<file path="src/rtl/mem_arbiter.sv">
// -----------------------------------------------------------------------------
// mem_arbiter
//
// Shares one single-port synchronous RAM between the VGA scanout reader, the
// CPU fetch unit and the CPU load/store path.
//
// VGA wins by default. Once VGA has taken VGA_MAX_STREAK grants in a row while
// a CPU request was waiting, the CPU gets the next slot. Fetch and data
// alternate when both are waiting.
//
// Ports
//   clk, rst_sync                  clock, synchronous active-high reset
//   vga_req/addr   -> vga_gnt      VGA read request, grant
//   vga_rvalid                     mem_rdata carries VGA read data
//   fetch_req/addr -> fetch_gnt    fetch read request, grant
//   fetch_rvalid                   mem_rdata carries fetch read data
//   data_req/we/addr/wdata         load/store request
//   data_gnt, data_rvalid          load/store grant, load data valid
//   mem_en/we/addr/wdata           RAM command
//   mem_rdata                      RAM read data (1-cycle latency), shared
// -----------------------------------------------------------------------------
module mem_arbiter #(
    parameter int ADDR_W         = 16,
    parameter int DATA_W         = 8,
    parameter int VGA_MAX_STREAK = 3
) (
    input  logic              clk,
    input  logic              rst_sync,

    input  logic              vga_req,
    input  logic [ADDR_W-1:0] vga_addr,
    output logic              vga_gnt,
    output logic              vga_rvalid,

    input  logic              fetch_req,
    input  logic [ADDR_W-1:0] fetch_addr,
    output logic              fetch_gnt,
    output logic              fetch_rvalid,

    input  logic              data_req,
    input  logic              data_we,
    input  logic [ADDR_W-1:0] data_addr,
    input  logic [DATA_W-1:0] data_wdata,
    output logic              data_gnt,
    output logic              data_rvalid,

    output logic              mem_en,
    output logic              mem_we,
    output logic [ADDR_W-1:0] mem_addr,
    output logic [DATA_W-1:0] mem_wdata,
    input  logic [DATA_W-1:0] mem_rdata
);

    localparam int         N_REQ        = 3;   // index 0 = vga, 1 = fetch, 2 = data
    localparam logic [3:0] STREAK_LIMIT = 4'(VGA_MAX_STREAK);

    // Read-return owner. Requester index gi is encoded as gi + 1 so the
    // rvalid decode below can be generated.
    localparam logic [1:0] OWN_NONE  = 2'd0;
    localparam logic [1:0] OWN_VGA   = 2'd1;
    localparam logic [1:0] OWN_FETCH = 2'd2;
    localparam logic [1:0] OWN_DATA  = 2'd3;

    logic [3:0]       r_streak;
    logic [3:0]       w_streak_next;
    logic             r_last_cpu;       // 0 = fetch went last, 1 = data went last
    logic             w_last_cpu_next;
    logic [1:0]       r_owner;
    logic [1:0]       w_owner_next;

    logic             w_cpu_pend;
    logic             w_at_limit;
    logic             w_vga_win;
    logic             w_fetch_win;
    logic             w_data_win;
    logic [N_REQ-1:0] w_gnt;
    logic [N_REQ-1:0] w_rvalid;

    // ------------------------------------------------------------------
    // State register
    // ------------------------------------------------------------------
    always_ff @(posedge clk) begin
        if (rst_sync) begin
            r_streak   <= 4'd0;
            r_last_cpu <= 1'b1;
            r_owner    <= OWN_NONE;
        end else begin
            r_streak   <= w_streak_next;
            r_last_cpu <= w_last_cpu_next;
            r_owner    <= w_owner_next;
        end
    end

    // ------------------------------------------------------------------
    // Arbitration and next-state logic
    // ------------------------------------------------------------------
    always_comb begin
        w_cpu_pend  = fetch_req | data_req;
        // VGA loses its fixed priority only while a CPU request is actually
        // waiting; VGA running alone is never throttled.
        w_at_limit  = w_cpu_pend && (r_streak == STREAK_LIMIT);
        w_vga_win   = vga_req && !w_at_limit;
        // last_cpu = 1 means data went last, so fetch is next in turn.
        w_fetch_win = !w_vga_win && fetch_req && (!data_req || r_last_cpu);
        w_data_win  = !w_vga_win && data_req && (!fetch_req || !r_last_cpu);
        // Reset masks grants so a request in a reset cycle is simply retried.
        w_gnt       = rst_sync ? '0 : {w_data_win, w_fetch_win, w_vga_win};
    end

    always_comb begin
        w_streak_next   = 4'd0;
        w_last_cpu_next = r_last_cpu;
        w_owner_next    = OWN_NONE;
        if (w_gnt[0]) begin
            w_owner_next = OWN_VGA;
            // Count only grants that actually made a CPU request wait.
            if (w_cpu_pend && (r_streak != STREAK_LIMIT)) begin
                w_streak_next = r_streak + 4'd1;
            end else begin
                w_streak_next = r_streak;
            end
        end
        if (w_gnt[1]) begin
            w_last_cpu_next = 1'b0;
            w_owner_next    = OWN_FETCH;
        end
        if (w_gnt[2]) begin
            w_last_cpu_next = 1'b1;
            // Stores return nothing.
            w_owner_next    = data_we ? OWN_NONE : OWN_DATA;
        end
    end

    // ------------------------------------------------------------------
    // Outputs
    // ------------------------------------------------------------------
    always_comb begin
        mem_en    = |w_gnt;
        mem_we    = w_gnt[2] & data_we;
        mem_addr  = '0;
        mem_wdata = '0;
        if (w_gnt[0]) begin
            mem_addr = vga_addr;
        end else if (w_gnt[1]) begin
            mem_addr = fetch_addr;
        end else if (w_gnt[2]) begin
            mem_addr  = data_addr;
            mem_wdata = data_wdata;
        end
    end

    // A return in flight when reset arrives is dropped immediately rather
    // than one cycle later.
    genvar gi;
    generate
        for (gi = 0; gi < N_REQ; gi++) begin : g_rvalid
            assign w_rvalid[gi] = !rst_sync && (r_owner == 2'(gi + 1));
        end
    endgenerate

    assign vga_gnt      = w_gnt[0];
    assign fetch_gnt    = w_gnt[1];
    assign data_gnt     = w_gnt[2];
    assign vga_rvalid   = w_rvalid[0];
    assign fetch_rvalid = w_rvalid[1];
    assign data_rvalid  = w_rvalid[2];

endmodule

</file>
<file path="config.mk">
export PLATFORM = asap7
export DESIGN_NAME = mem_arbiter
export DESIGN_NICKNAME = d
export VERILOG_FILES = /design/src/rtl/mem_arbiter.sv
export SDC_FILE = /design/constraint.sdc
export NUM_CORES = 1
export LEC_CHECK = 0
export ABC_CLOCK_PERIOD_IN_PS = 310
export BUFFER_PORTS_ARGS = -buffer_cell BUFx2_ASAP7_75t_R
export CORE_MARGIN = 1
export CORE_UTILIZATION = 32
export CORNER = WC
export DETAILED_ROUTE_END_ITERATION = 7
export GPL_TIMING_DRIVEN = 0
export PLACE_DENSITY = 0.89
export REMOVE_ABC_BUFFERS = 1
export SLEW_MARGIN = 25
export SYNTH_ARGS = -nofsm -noshare
export SYNTH_HDL_FRONTEND = slang
export SYNTH_SLANG_ARGS = --single-unit
</file>
<file path="constraint.sdc">
# times in ps, capacitances in fF
create_clock -name clk -period 310 [get_ports clk]
set_input_delay 31 -clock clk [delete_from_list [all_inputs] [get_ports clk]]
set_output_delay 31 -clock clk [all_outputs]
set_load 0.5 [all_outputs]
</file>
# ---- Word level (Yosys, flattened, before mapping)
# Index checks and enable logic that the tools add are counted.
dict set report op_classes {
  n_lt_le_gt_ge 0
  n_reduce_logical 21
  n_shift 0
  bitwise_logic 3
  add_sub_neg 1
  mux 11
  n_eq_ne 5
  n_div 0
  mul 0
}
# cell count
set op_table {}
lappend op_table {{$mux W16} 3}
lappend op_table {{$mux W8} 3}
lappend op_table {{$logic_and A1 B1 Y1} 10}
lappend op_table {{$logic_not A1 Y1} 6}
lappend op_table {{$mux W2} 3}
lappend op_table {{$add A4 B1 Y4 const B} 1}
lappend op_table {{$eq A2 B2 Y1 const B} 2}
lappend op_table {{$eq A4 B2 Y1 const B} 1}
lappend op_table {{$ne A4 B2 Y1 const B} 1}
lappend op_table {{$reduce_or A2 Y1} 2}
lappend op_table {{$mux W3} 1}
lappend op_table {{$reduce_or A3 Y1} 1}
lappend op_table {{$eq A2 B1 Y1 const B} 1}
lappend op_table {{$logic_or A1 B1 Y1} 2}
lappend op_table {{$and A1 B1 Y1} 1}
lappend op_table {{$mux W1} 1}
lappend op_table {{$not A1 Y1} 1}
lappend op_table {{$or A1 B1 Y1} 1}
dict set report word_totals {
  mem_bits_ro 0
  in_bits 70
  ramBits 0
  ff_bits 7
  mem_count 0
  latch_bits 0
}

# ---- Depth between registers and ports, before layout
# Gate-level depths: netlist (run 1).
dict set report depth {
  ltp_word 11
  mapped_depth 6
  ltp_nobuf 5
}

# ---- Worst setup path after synthesis (run 1)
# Ideal clock, no wire load.
dict set report synth_timing {
  path_kind {reg2out}
  from {reg r_streak[2]}
  to {out mem_addr[10]}
  t_required_ps 279.0
  stages_incl_launch_ff 7
  arrival_time_ps 316.5
  path_slack_ps -37.5
  path_cell_list {DFFHQNx1 > AND2x2 > AO31x2 > NAND2x2 > INVx4 > BUFx12f > AO222x2}
}
dict set report synth_via {
  elab_cells_between_ends 13
  cone_classes {eq/ne: 1; mux: 4; reduce/logical: 8}
}
# item line
set synth_lines {}
lappend synth_lines {{start, declared} 64} ;# logic [3:0] r_streak;
lappend synth_lines {{start signal, assigned} 88} ;# r_streak <= w_streak_next;
lappend synth_lines {{$eq A4 B2 Y1} 101} ;# w_at_limit = w_cpu_pend && (r_streak == STREAK_LIMIT);
lappend synth_lines {{$logic_and A1 B1 Y1} 101}
lappend synth_lines {{$logic_not A1 Y1} 102} ;# w_vga_win = vga_req && !w_at_limit;
lappend synth_lines {{$logic_and A1 B1 Y1} 102}
lappend synth_lines {{$logic_not A1 Y1} 104} ;# w_fetch_win = !w_vga_win && fetch_req && (!data_req || r_last_cpu);
lappend synth_lines {{$logic_and A1 B1 Y1 (2 in series)} 104}
lappend synth_lines {{$mux W3} 107} ;# w_gnt = rst_sync ? '0 : {w_data_win, w_fetch_win, w_vga_win};
lappend synth_lines {{net fetch_gnt} 37} ;# output logic fetch_gnt,
lappend synth_lines {{$mux W16} 144} ;# end else if (w_gnt[1]) begin
lappend synth_lines {{$mux W16} 142} ;# if (w_gnt[0]) begin
lappend synth_lines {{end, declared} 49} ;# output logic [ADDR_W-1:0] mem_addr,
# The timed path passes the listed nets, and every way through them passes these cells.

# ---- Worst setup path after layout (run 1)
dict set report layout_timing {
  from {reg r_streak[0]}
  to {out mem_en}
}
dict set report layout_via {
  elab_chain_len 9
  elab_cells_between_ends 11
  cone_classes {eq/ne: 1; mux: 1; reduce/logical: 9}
}
# item line
set layout_lines {}
lappend layout_lines {{$eq A4 B2 Y1 *} 101}
lappend layout_lines {{$logic_and A1 B1 Y1 *} 101}
lappend layout_lines {{$logic_not A1 Y1 *} 102}
lappend layout_lines {{$logic_and A1 B1 Y1 *} 102}
lappend layout_lines {{$logic_not A1 Y1} {104, 105}}
lappend layout_lines {{$logic_and A1 B1 Y1, on equally long branches (2 in series)} {104, 105}}
lappend layout_lines {{$mux W3 *} 107}
lappend layout_lines {{$reduce_or A3 Y1 *} 138} ;# mem_en = |w_gnt;
lappend layout_lines {{end, declared} 47} ;# output logic mem_en,
# Every way passes the cells marked *; elsewhere a longest branch is shown, timed or not.

==> results of run 1 <==
## power by group
group	switching, mW	total, mW	internal (mW)
clock	0.00784	0.0179	0.0101
combinational	0.0135	0.0405	0.0266
sequential	0.000554	0.0226	0.0220
total	0.0219	0.0810	0.0587
## area by class of cell
type                       instances  share of cell area (%)
inverter                          11                   2.375
clock buffer                       4                   1.284
sequential                         7                   8.986
timing repair buffer             115                   46.08
multi-input combinational         60                   35.56
tap                               42                   5.392
timing repair inverter             1                  0.3209
## repair_timing
item | CTS | global route
hold buffers | 0 | 0
pin swaps | 22 | 8
setup endpoints to repair | 33 | 33
cloned | 5 | 0
gates resized for setup | 66 | 6
setup buffers | 17 | 5
## cell usage after synthesis, drive strengths merged
| master | count | area, µm² |
|---|---|---|
| OA21 | 1 | 0.1021 |
| INV | 11 | 0.5395 |
| AND2 | 12 | 1.575 |
| BUF | 6 | 0.9623 |
| AND3 | 6 | 0.5395 |
| AO222 | 16 | 2.799 |
| OAI21 | 1 | 0.1166 |
| AO221 | 1 | 0.1604 |
| OR2 | 2 | 0.1750 |
| AO21 | 3 | 0.2624 |
| OA211 | 1 | 0.1166 |
| NOR2 | 2 | 0.1750 |
| OR3 | 3 | 0.2624 |
| AO31 | 1 | 0.2333 |
| AND4 | 1 | 0.1166 |
| NAND2 | 5 | 0.4957 |
| AOI21 | 1 | 0.1166 |
| DFFHQN | 7 | 2.041 |
## state kept, by name, indices dropped and copies added (netlist names)
name	count
r_streak	4
r_owner	2
r_last_cpu	1
## cell families after synthesis
kind of cell           after synthesis  synth area share, %
buffers and inverters               17                13.92
AOI/OAI and AO/OA                   25                36.22
DFF                                  7                18.92
and+or+nand+nor                     31                30.95
## worst max-delay path by stage
stage                startpoint           to  slack [ps]  depth (start not counted)
floorplan           r_streak[2]  mem_addr[0]         -74                          4
global placement    r_streak[2]  mem_addr[6]        -130                          5
detailed placement  r_streak[2]  mem_addr[6]        -132                          5
CTS                 r_streak[0]  mem_addr[1]        -117                          7
global route        r_streak[0]       mem_en        -124                          7
finish              r_streak[0]       mem_en        -111                          7
## through the flow
| step | hold slack, ps | setup TNS [ps] |
|---|---|---|
| floorplan | 50.92 | -1912 |
| global placement | 82.24 | -3456 |
| detailed placement | 82.72 | -3509 |
| CTS | 19.33 | -3319 |
| global route | 20.26 | -3523 |
| finish | 20.56 | -3184 |
## worst reg2reg max path: cells and delay by family (launching register included)
kind,cells,stage delay [ps]
AOI/OAI and AO/OA,2,69
buffers and inverters,5,128
and+or+nand+nor,2,71
DFF,1,85
## per-layer routing
metal / part of all wire (%) / routed length [µm]
M2: 29 / 140
M3: 43 / 208
M4: 22 / 108
M5: 5.6 / 27
M6: 0 / 0
M7: 0 / 0
## cell usage in the layout, fill, tap and decap left out, drive strengths merged
master | netlist | final
OR3 | 3 | 3
OR2 | 2 | 2
AND4 | 1 | 1
INV | 11 | 12
AO221 | 1 | 1
AO222 | 16 | 16
AO31 | 1 | 1
AO21 | 3 | 3
AND3 | 6 | 8
AND2 | 12 | 12
AOI21 | 1 | 1
NOR2 | 2 | 2
BUF | 6 | 119
OA211 | 1 | 1
NAND2 | 5 | 5
DFFHQN | 7 | 7
OA21 | 1 | 3
OAI21 | 1 | 1
==> results.py, run 1 <==
metrics = {
    "critical_path": {
        "start_kind": "flop",
        "path_buf_inv": 3,
        "worstPathArrival_ps": 390,
        "rr_startpoint": "r_streak[2]",
        "path_cells": "NOR2x1 > BUFx3 > NAND2x2 > OA21x2 > BUFx6f > OR3x1 > BUFx3",
        "endpoint_kind": "output pin",
        "r2r_cells": 9,
        "worst-setup-path-type": "reg -> out",
        "path_delay_family": "buffers and inverters",
        "timing.rr.end": "r_owner[1]",
        "r2r_slack_ps": -50,
        "worstPathMaxFanout": 6,
        "cp_common_cell": "BUFx3",
        "cp.required_ps": 279,
        "slowest_stage": "DFFHQNx1",
        "cp_slowest_stage_delay_ps": 91,
    },
    "routing": {
        "wl_um": 484,
        "via_count": 1460,
        "drtIter0Drc": 49,
        "ant_nets": 0,
        "wl_per_cell_um": 2.017,
        "vias_per_cell": 6.083,
        "route.detailed.drc": 0,
        "drt-pass1-iter-count": 4,
    },
    "clocking": {
        "cts_max_level": 1,
        "cts.path.max_buffers": 2,
        "cts_buffers": 3,
        "clock_latency_ps": 56,
        "clk_pin_slew_ps": 25,
        "cts.sinks": 7,
        "cts_tree": "done",
        "cts_root_buf": "BUFx2",
    },
    "grt": {
        "use_m3_pct": 18.68,
        "gr-total-overflow": 0,
        "grt-busiest-layer": "M3",
        "grt_max_degree": 11,
        "grtUsageTotal_pct": 9.983,
        "m4_usage_pct": 10.07,
        "m2_usage_pct": 16.32,
        "grt_pass1_wl_um": 730,
        "grt_pass1_vias": 1497,
    },
    "placement": {
        "dp_cells": 209,
        "dp_slack_ps": -132.0,
        "dp_hpwl_um": 316.2,
        "port_buffers": 93,
        "gp_congestion": 0.6359,
        "dpl_cell_area_um2": 17.83,
    },
    "min_path": {
        "whs_path_depth": 3,
        "min_path_type": "in -> reg",
        "hold_path_startpoint": "data_we",
        "whs_endpoint": "r_owner[1]",
    },
    "timing": {
        "skew_ps": 4.338,
        "fin_ws_ps": -111.3,
        "grt_setup_unrepaired": "yes",
        "worstMarginPinSlew_ps": 75.48,
        "drv_slew": 0,
        "setup_viol": 33,
        "fmax_mhz": 2374,
        "relSlewSlack_pct": 76.41,
        "finalCritPeriodShare_pct": 135.9,
        "finalHoldViolCount": 0,
        "post-route-min-period_ps": 421.3,
    },
    "layout": {
        "nNetsFinal": 269,
        "fin_cells": 240,
        "multi_input_area_um2": 8.077,
        "n_fill_cell": 164,
        "area_growth_pct": 110.5,
        "register_area_um2": 2.041,
        "drive_above_1_share_pct": 82.83,
        "utilization_pct": 69.34,
        "design_area_um2": 22.72,
        "n_antenna_cell": 0,
    },
    "run_status": {
        "violations": "setup timing",
        "status": "finished, violations left",
    },
    "synth": {
        "synth-seq-area-share_pct": 18.92,
        "yosysUniqueCellTypes": 26,
        "synth_area_um2": 10.79,
        "yosys_warnings": 1,
        "syn_inst": 80,
        "synth-seq-cells": 7,
        "avgSynthCellArea_um2": 0.1349,
    },
    "floorplanning": {
        "coreArea_um2": 32.76,
        "initial_core_util_pct": 32.93,
        "die_w_um": 7.806,
        "die_y_um": 7.806,
        "design.die.area_um2": 60.93,
        "ios": 102,
        "rows": 21,
    },
    "pwr": {
        "p_leak_nw": 413.5,
        "powerDensity_nw_per_um2": 3568,
        "ir_worst_vdd_mv": 2.907,
        "finalPower_uw": 81.04,
    },
    "run": {
        "maxCapViolations": 0,
    },
}
(Power assumes the default switching activity.)
==> run 2: changes to the inputs <==
==> constraint.sdc (replaced) <==
# times in ps, capacitances in fF
create_clock -name clk -period 310 [get_ports clk]
set_input_delay 62 -clock clk [delete_from_list [all_inputs] [get_ports clk]]
set_output_delay 62 -clock clk [all_outputs]
set_load 0.5 [all_outputs]
==> run 2 against run 1 <==
Against the previous run: the flow still finishes with violations (setup timing); combinational power about the same; maximum frequency decreased by 6.9%; non-clock buffer count unchanged; largest cell class unchanged.
==> results.py, run 2 (synthesis results as in run 1) <==
metrics = {
    "run_status": {
        "status": "finished, violations left",
        "violations": "setup timing",
    },
    "layout": {
        "design_area_um2": 22.72,
        "regMostFlops": "r_streak",
        "utilization_pct": 69.34,
        "mostFrequentLayoutCell": "BUFx2",
        "area_growth_pct": 110.5,
        "drive_above_1_share_pct": 82.83,
        "fin_cells": 240,
        "nNetsFinal": 269,
        "n_antenna_cell": 0,
        "final_cell_mix": "76 x BUFx2, 25 x BUFx6f, 18 x BUFx3, 16 x AO222x2, 10 x AND2x4",
        "biggestRegsByFlops": "r_streak (4), r_owner (2), r_last_cpu (1)",
        "largest_reg_flops": 4,
    },
    "timing": {
        "whs_ps": 51.56,
        "finalHoldViolCount": 0,
        "fmax_mhz": 2211,
        "grt_setup_unrepaired": "yes",
        "setup_viol": 33,
        "fin_ws_ps": -142.3,
        "post-route-min-period_ps": 452.3,
        "finalCritPeriodShare_pct": 145.9,
        "skew_ps": 4.338,
        "worstMarginPinSlew_ps": 75.48,
        "finalSetupTns_ps": -4083,
        "relSlewSlack_pct": 76.41,
        "drv_slew": 0,
    },
    "critical_path": {
        "cp.required_ps": 248,
        "r2r_cells": 9,
        "worstPathArrival_ps": 390,
        "worst-setup-path-type": "reg -> out",
        "endpoint_kind": "output pin",
        "worstPathMaxFanout": 6,
        "timing.rr.end": "r_owner[1]",
        "r2r_slack_ps": -50,
        "start_kind": "flop",
        "rr_startpoint": "r_streak[2]",
    },
    "floorplanning": {
        "initial_core_util_pct": 32.93,
        "die_w_um": 7.806,
        "coreArea_um2": 32.76,
        "ios": 102,
        "rows": 21,
        "die_y_um": 7.806,
        "design.die.area_um2": 60.93,
    },
    "routing": {
        "drtIter0Drc": 49,
        "route.detailed.drc": 0,
        "drt-pass1-iter-count": 4,
        "top_layer_used": "M5",
        "vias_per_cell": 6.083,
        "routed-wl-m4_um": 108,
        "wl_um": 484,
        "wl_m3_um": 208,
        "wl_per_cell_um": 2.017,
        "via_count": 1460,
        "ant_nets": 0,
        "wl_m2_um": 140,
    },
    "min_path": {
        "whs_endpoint": "r_owner[1]",
        "min_path_type": "in -> reg",
        "whs_path_depth": 3,
        "hold_path_startpoint": "data_we",
    },
    "placement": {
        "dp_hpwl_um": 316.2,
        "dp_cells": 209,
        "gp_congestion": 0.6359,
        "dp_slack_ps": -163.0,
        "dpl_cell_area_um2": 17.83,
        "port_buffers": 93,
    },
    "pwr": {
        "p_leak_nw": 413.5,
        "finalPower_uw": 81.04,
        "ir_worst_vdd_mv": 2.907,
        "powerDensity_nw_per_um2": 3568,
    },
    "clocking": {
        "cts_max_level": 1,
        "cts_buffers": 3,
        "clock_latency_ps": 56,
        "clk_pin_slew_ps": 25,
        "ctsHoldBuffers": 0,
        "cts.path.max_buffers": 2,
        "cts_tree": "done",
        "cts.sinks": 7,
        "cts_root_buf": "BUFx2",
    },
    "grt": {
        "grt_pass1_vias": 1497,
        "grt_max_degree": 11,
        "grtUsageTotal_pct": 9.983,
        "gr-total-overflow": 0,
        "grt_pass1_wl_um": 730,
    },
    "run": {
        "maxCapViolations": 0,
    },
}
run 2: cell counts in the layout (fill, tap and decap cells not counted):
Identical to the previous run, type by type.
run 2: cell type report:
cell class	instances	area [µm²]
Timing Repair Buffer	115	10.47
Tap cell	42	1.225
Clock buffer	4	0.2916
Multi-Input combinational cell	60	8.077
Inverter	11	0.5395
Timing Repair inverter	1	0.07290
Sequential cell	7	2.041
Fill cell	164	10.05
run 2: power by group:
group | internal, mW | leakage, nW | switching (mW) | total [mW]
Combinational | 0.0266 | 390 | 0.0135 | 0.0405
Sequential | 0.0220 | 19.3 | 0.000554 | 0.0226
Clock | 0.0101 | 3.77 | 0.00784 | 0.0179
Total | 0.0587 | 413 | 0.0219 | 0.0810
run 2: metal layers:
layer  vias up  global-route usage [%]
M6           0                       0
M5           0                   4.755
M4          32                   10.07
M2         730                   16.32
M3         144                   18.68
M7           -                       0
M1         554                       -
run 2: worst max-delay path: stages (launching register included):
cell and delay [ps]:
DFFHQNx1 91, NOR2x1 30, BUFx3 37, NAND2x2 18, OA21x2 52, BUFx6f 35, OR3x1 42, BUFx3 28
run 2: how the worst max path moves through the flow:
| stage | from | to |
|---|---|---|
| final | r_streak[0] | mem_en |
| after global routing | r_streak[0] | mem_en |
| after CTS | r_streak[0] | mem_addr[1] |
| after detailed placement | r_streak[2] | mem_addr[6] |
| after global placement | r_streak[2] | mem_addr[6] |
| after floorplan | r_streak[2] | mem_addr[0] |
run 2: what timing repair did:
item | CTS | global route
pin swaps | 22 | 8
setup buffers | 17 | 5
resized for setup | 66 | 6
setup endpoints to repair | 33 | 33
cloned | 5 | 0
==> run 3: changes to the inputs <==
--- a/config.mk
+++ b/config.mk
@@ -12,6 +12,7 @@
 export CORNER = WC
 export DETAILED_ROUTE_END_ITERATION = 7
 export GPL_TIMING_DRIVEN = 0
+export MAX_ROUTING_LAYER = M5
 export PLACE_DENSITY = 0.89
 export REMOVE_ABC_BUFFERS = 1
 export SLEW_MARGIN = 25
==> run 3 against run 2 <==
Against the previous run: hold slack gained 0.28 ps; final area is the same; maximum frequency shrank 0.53%; combinational power is essentially flat; register-to-register slack lost 2 ps; critical path depth is the same; the flow still finishes with violations (setup timing); clock skew grew 0.69 ps; via count shrank 3.6%; utilization is the same.
==> results.py, run 3 (synthesis results as in run 1) <==
metrics = {
    "run_status": {
        "status": "finished, violations left",
        "violations": "setup timing",
    },
    "placement": {
        "port_buffers": 93,
        "gp_congestion": 0.7330,
        "dp_hpwl_um": 316.2,
    },
    "timing": {
        "finalHoldViolCount": 0,
        "fin_ws_ps": -144.7,
        "grt_setup_unrepaired": "yes",
        "drv_slew": 0,
        "skew_ps": 5.025,
        "setup_viol": 33,
        "finalSetupTns_ps": -4092,
        "relSlewSlack_pct": 77.49,
        "finalCritPeriodShare_pct": 146.7,
        "post-route-min-period_ps": 454.7,
        "fmax_mhz": 2199,
        "worstMarginPinSlew_ps": 72.05,
    },
    "clocking": {
        "clock_latency_ps": 56,
        "cts_tree": "done",
        "ctsHoldBuffers": 0,
        "cts_buffers": 3,
        "cts_max_level": 1,
        "cts_root_buf": "BUFx2",
        "cts.path.max_buffers": 2,
        "cts.sinks": 7,
        "clk_pin_slew_ps": 26,
    },
    "critical_path": {
        "endpoint_kind": "output pin",
        "slowest_stage": "DFFHQNx1",
        "rr_startpoint": "r_streak[3]",
        "cp_common_cell": "BUFx3",
        "cp_slowest_stage_delay_ps": 91,
        "cp.required_ps": 248,
        "path_buf_inv": 3,
        "worst-setup-path-type": "reg -> out",
        "start_kind": "flop",
        "worstPathMaxFanout": 6,
        "critPathLaunch": "r_streak[0]",
        "r2r_slack_ps": -52,
        "worstPathArrival_ps": 393,
        "path_cells": "NOR2x1 > BUFx3 > NAND2x2 > OA21x2 > BUFx6f > OR3x1 > BUFx3",
        "path_delay_family": "buffers and inverters",
    },
    "layout": {
        "nNetsFinal": 269,
        "mostFrequentLayoutCell": "BUFx2",
        "largest_reg_flops": 4,
        "n_fill_cell": 165,
        "area_growth_pct": 110.5,
        "n_antenna_cell": 0,
        "biggestRegsByFlops": "r_streak (4), r_owner (2), r_last_cpu (1)",
        "utilization_pct": 69.34,
        "regMostFlops": "r_streak",
        "final_cell_mix": "76 x BUFx2, 25 x BUFx6f, 18 x BUFx3, 16 x AO222x2, 10 x AND2x4",
        "drive_above_1_share_pct": 82.83,
    },
    "grt": {
        "grt_pass1_vias": 1546,
        "grt_pass1_wl_um": 717,
        "grtUsageTotal_pct": 13.04,
        "grt_max_degree": 11,
        "gr-total-overflow": 0,
    },
    "routing": {
        "wl_um": 477,
        "via_count": 1407,
        "ant_nets": 0,
        "wl_per_cell_um": 1.988,
        "drtIter0Drc": 26,
        "vias_per_cell": 5.863,
        "drt-pass1-iter-count": 4,
        "route.detailed.drc": 0,
    },
    "floorplanning": {
        "rows": 21,
        "die_w_um": 7.806,
        "coreArea_um2": 32.76,
        "initial_core_util_pct": 32.93,
        "ios": 102,
        "die_y_um": 7.806,
        "design.die.area_um2": 60.93,
    },
    "min_path": {
        "min_path_type": "in -> reg",
        "hold_path_startpoint": "data_we",
    },
    "pwr": {
        "finalPower_uw": 81.05,
        "ir_worst_vdd_mv": 2.897,
        "p_leak_nw": 413.5,
        "powerDensity_nw_per_um2": 3568,
    },
    "run": {
        "maxCapViolations": 0,
    },
}
run 3: power breakdown:
part	internal [mW]	leakage [nW]	switching, mW
Clock	0.0101	3.77	0.00790
Sequential	0.0220	19.3	0.000553
Combinational	0.0266	390	0.0134
run 3: tightest hold or removal path: stages:
cell	delay, ps
BUFx2	22
INVx1	12
AO21x1	29
run 3: through the flow:
| stage | instances | instance area, µm² | hold slack [ps] | setup WS [ps] |
|---|---|---|---|---|
| 2_1_floorplan | 74 | 9.827 | 81.92 | -105.3 |
| 3_3_place_gp | 209 | 17.83 | 100.9 | -161.5 |
| 3_5_place_dp | 209 | 17.83 | 100.5 | -163.0 |
| 4_1_cts | 235 | 22.09 | 50.33 | -148.5 |
| 5_1_grt | 240 | 22.72 | 51.25 | -155.2 |
| 6_report | 240 | 22.72 | 51.84 | -144.7 |
run 3: final cells by class:
type                       instances  area [µm²]  area share (%)
multi-input combinational         60       8.077           35.56
sequential                         7       2.041           8.986
tap                               42       1.225           5.392
inverter                          11      0.5395           2.375
clock buffer                       4      0.2916           1.284
timing repair buffer             115       10.47           46.08
timing repair inverter             1     0.07290          0.3209
run 3: worst paths after layout:
path / end / depth (start not counted)
max reg2reg: r_owner[1] / 9
max: mem_en / 7
min: r_owner[1] / 3
min reg2reg: r_last_cpu / 2
run 3: timing repair:
action | CTS | global route
gates resized for setup | 66 | 6
setup buffers | 17 | 5
endpoints found under the setup margin | 33 | 33
pin swaps | 22 | 8
endpoints found under the hold margin | 0 | 0
cloned | 5 | 0
run 3: routing by layer:
| layer | up-vias | global-route usage [%] | wire length [µm] |
|---|---|---|---|
| M1 | 554 | - | - |
| M2 | 677 | 17.57 | 155 |
| M3 | 148 | 18.47 | 202 |
| M4 | 28 | 8.611 | 88 |
| M5 | 0 | 5.115 | 29 |
| M6 | 0 | - | 0 |
| M7 | - | - | 0 |
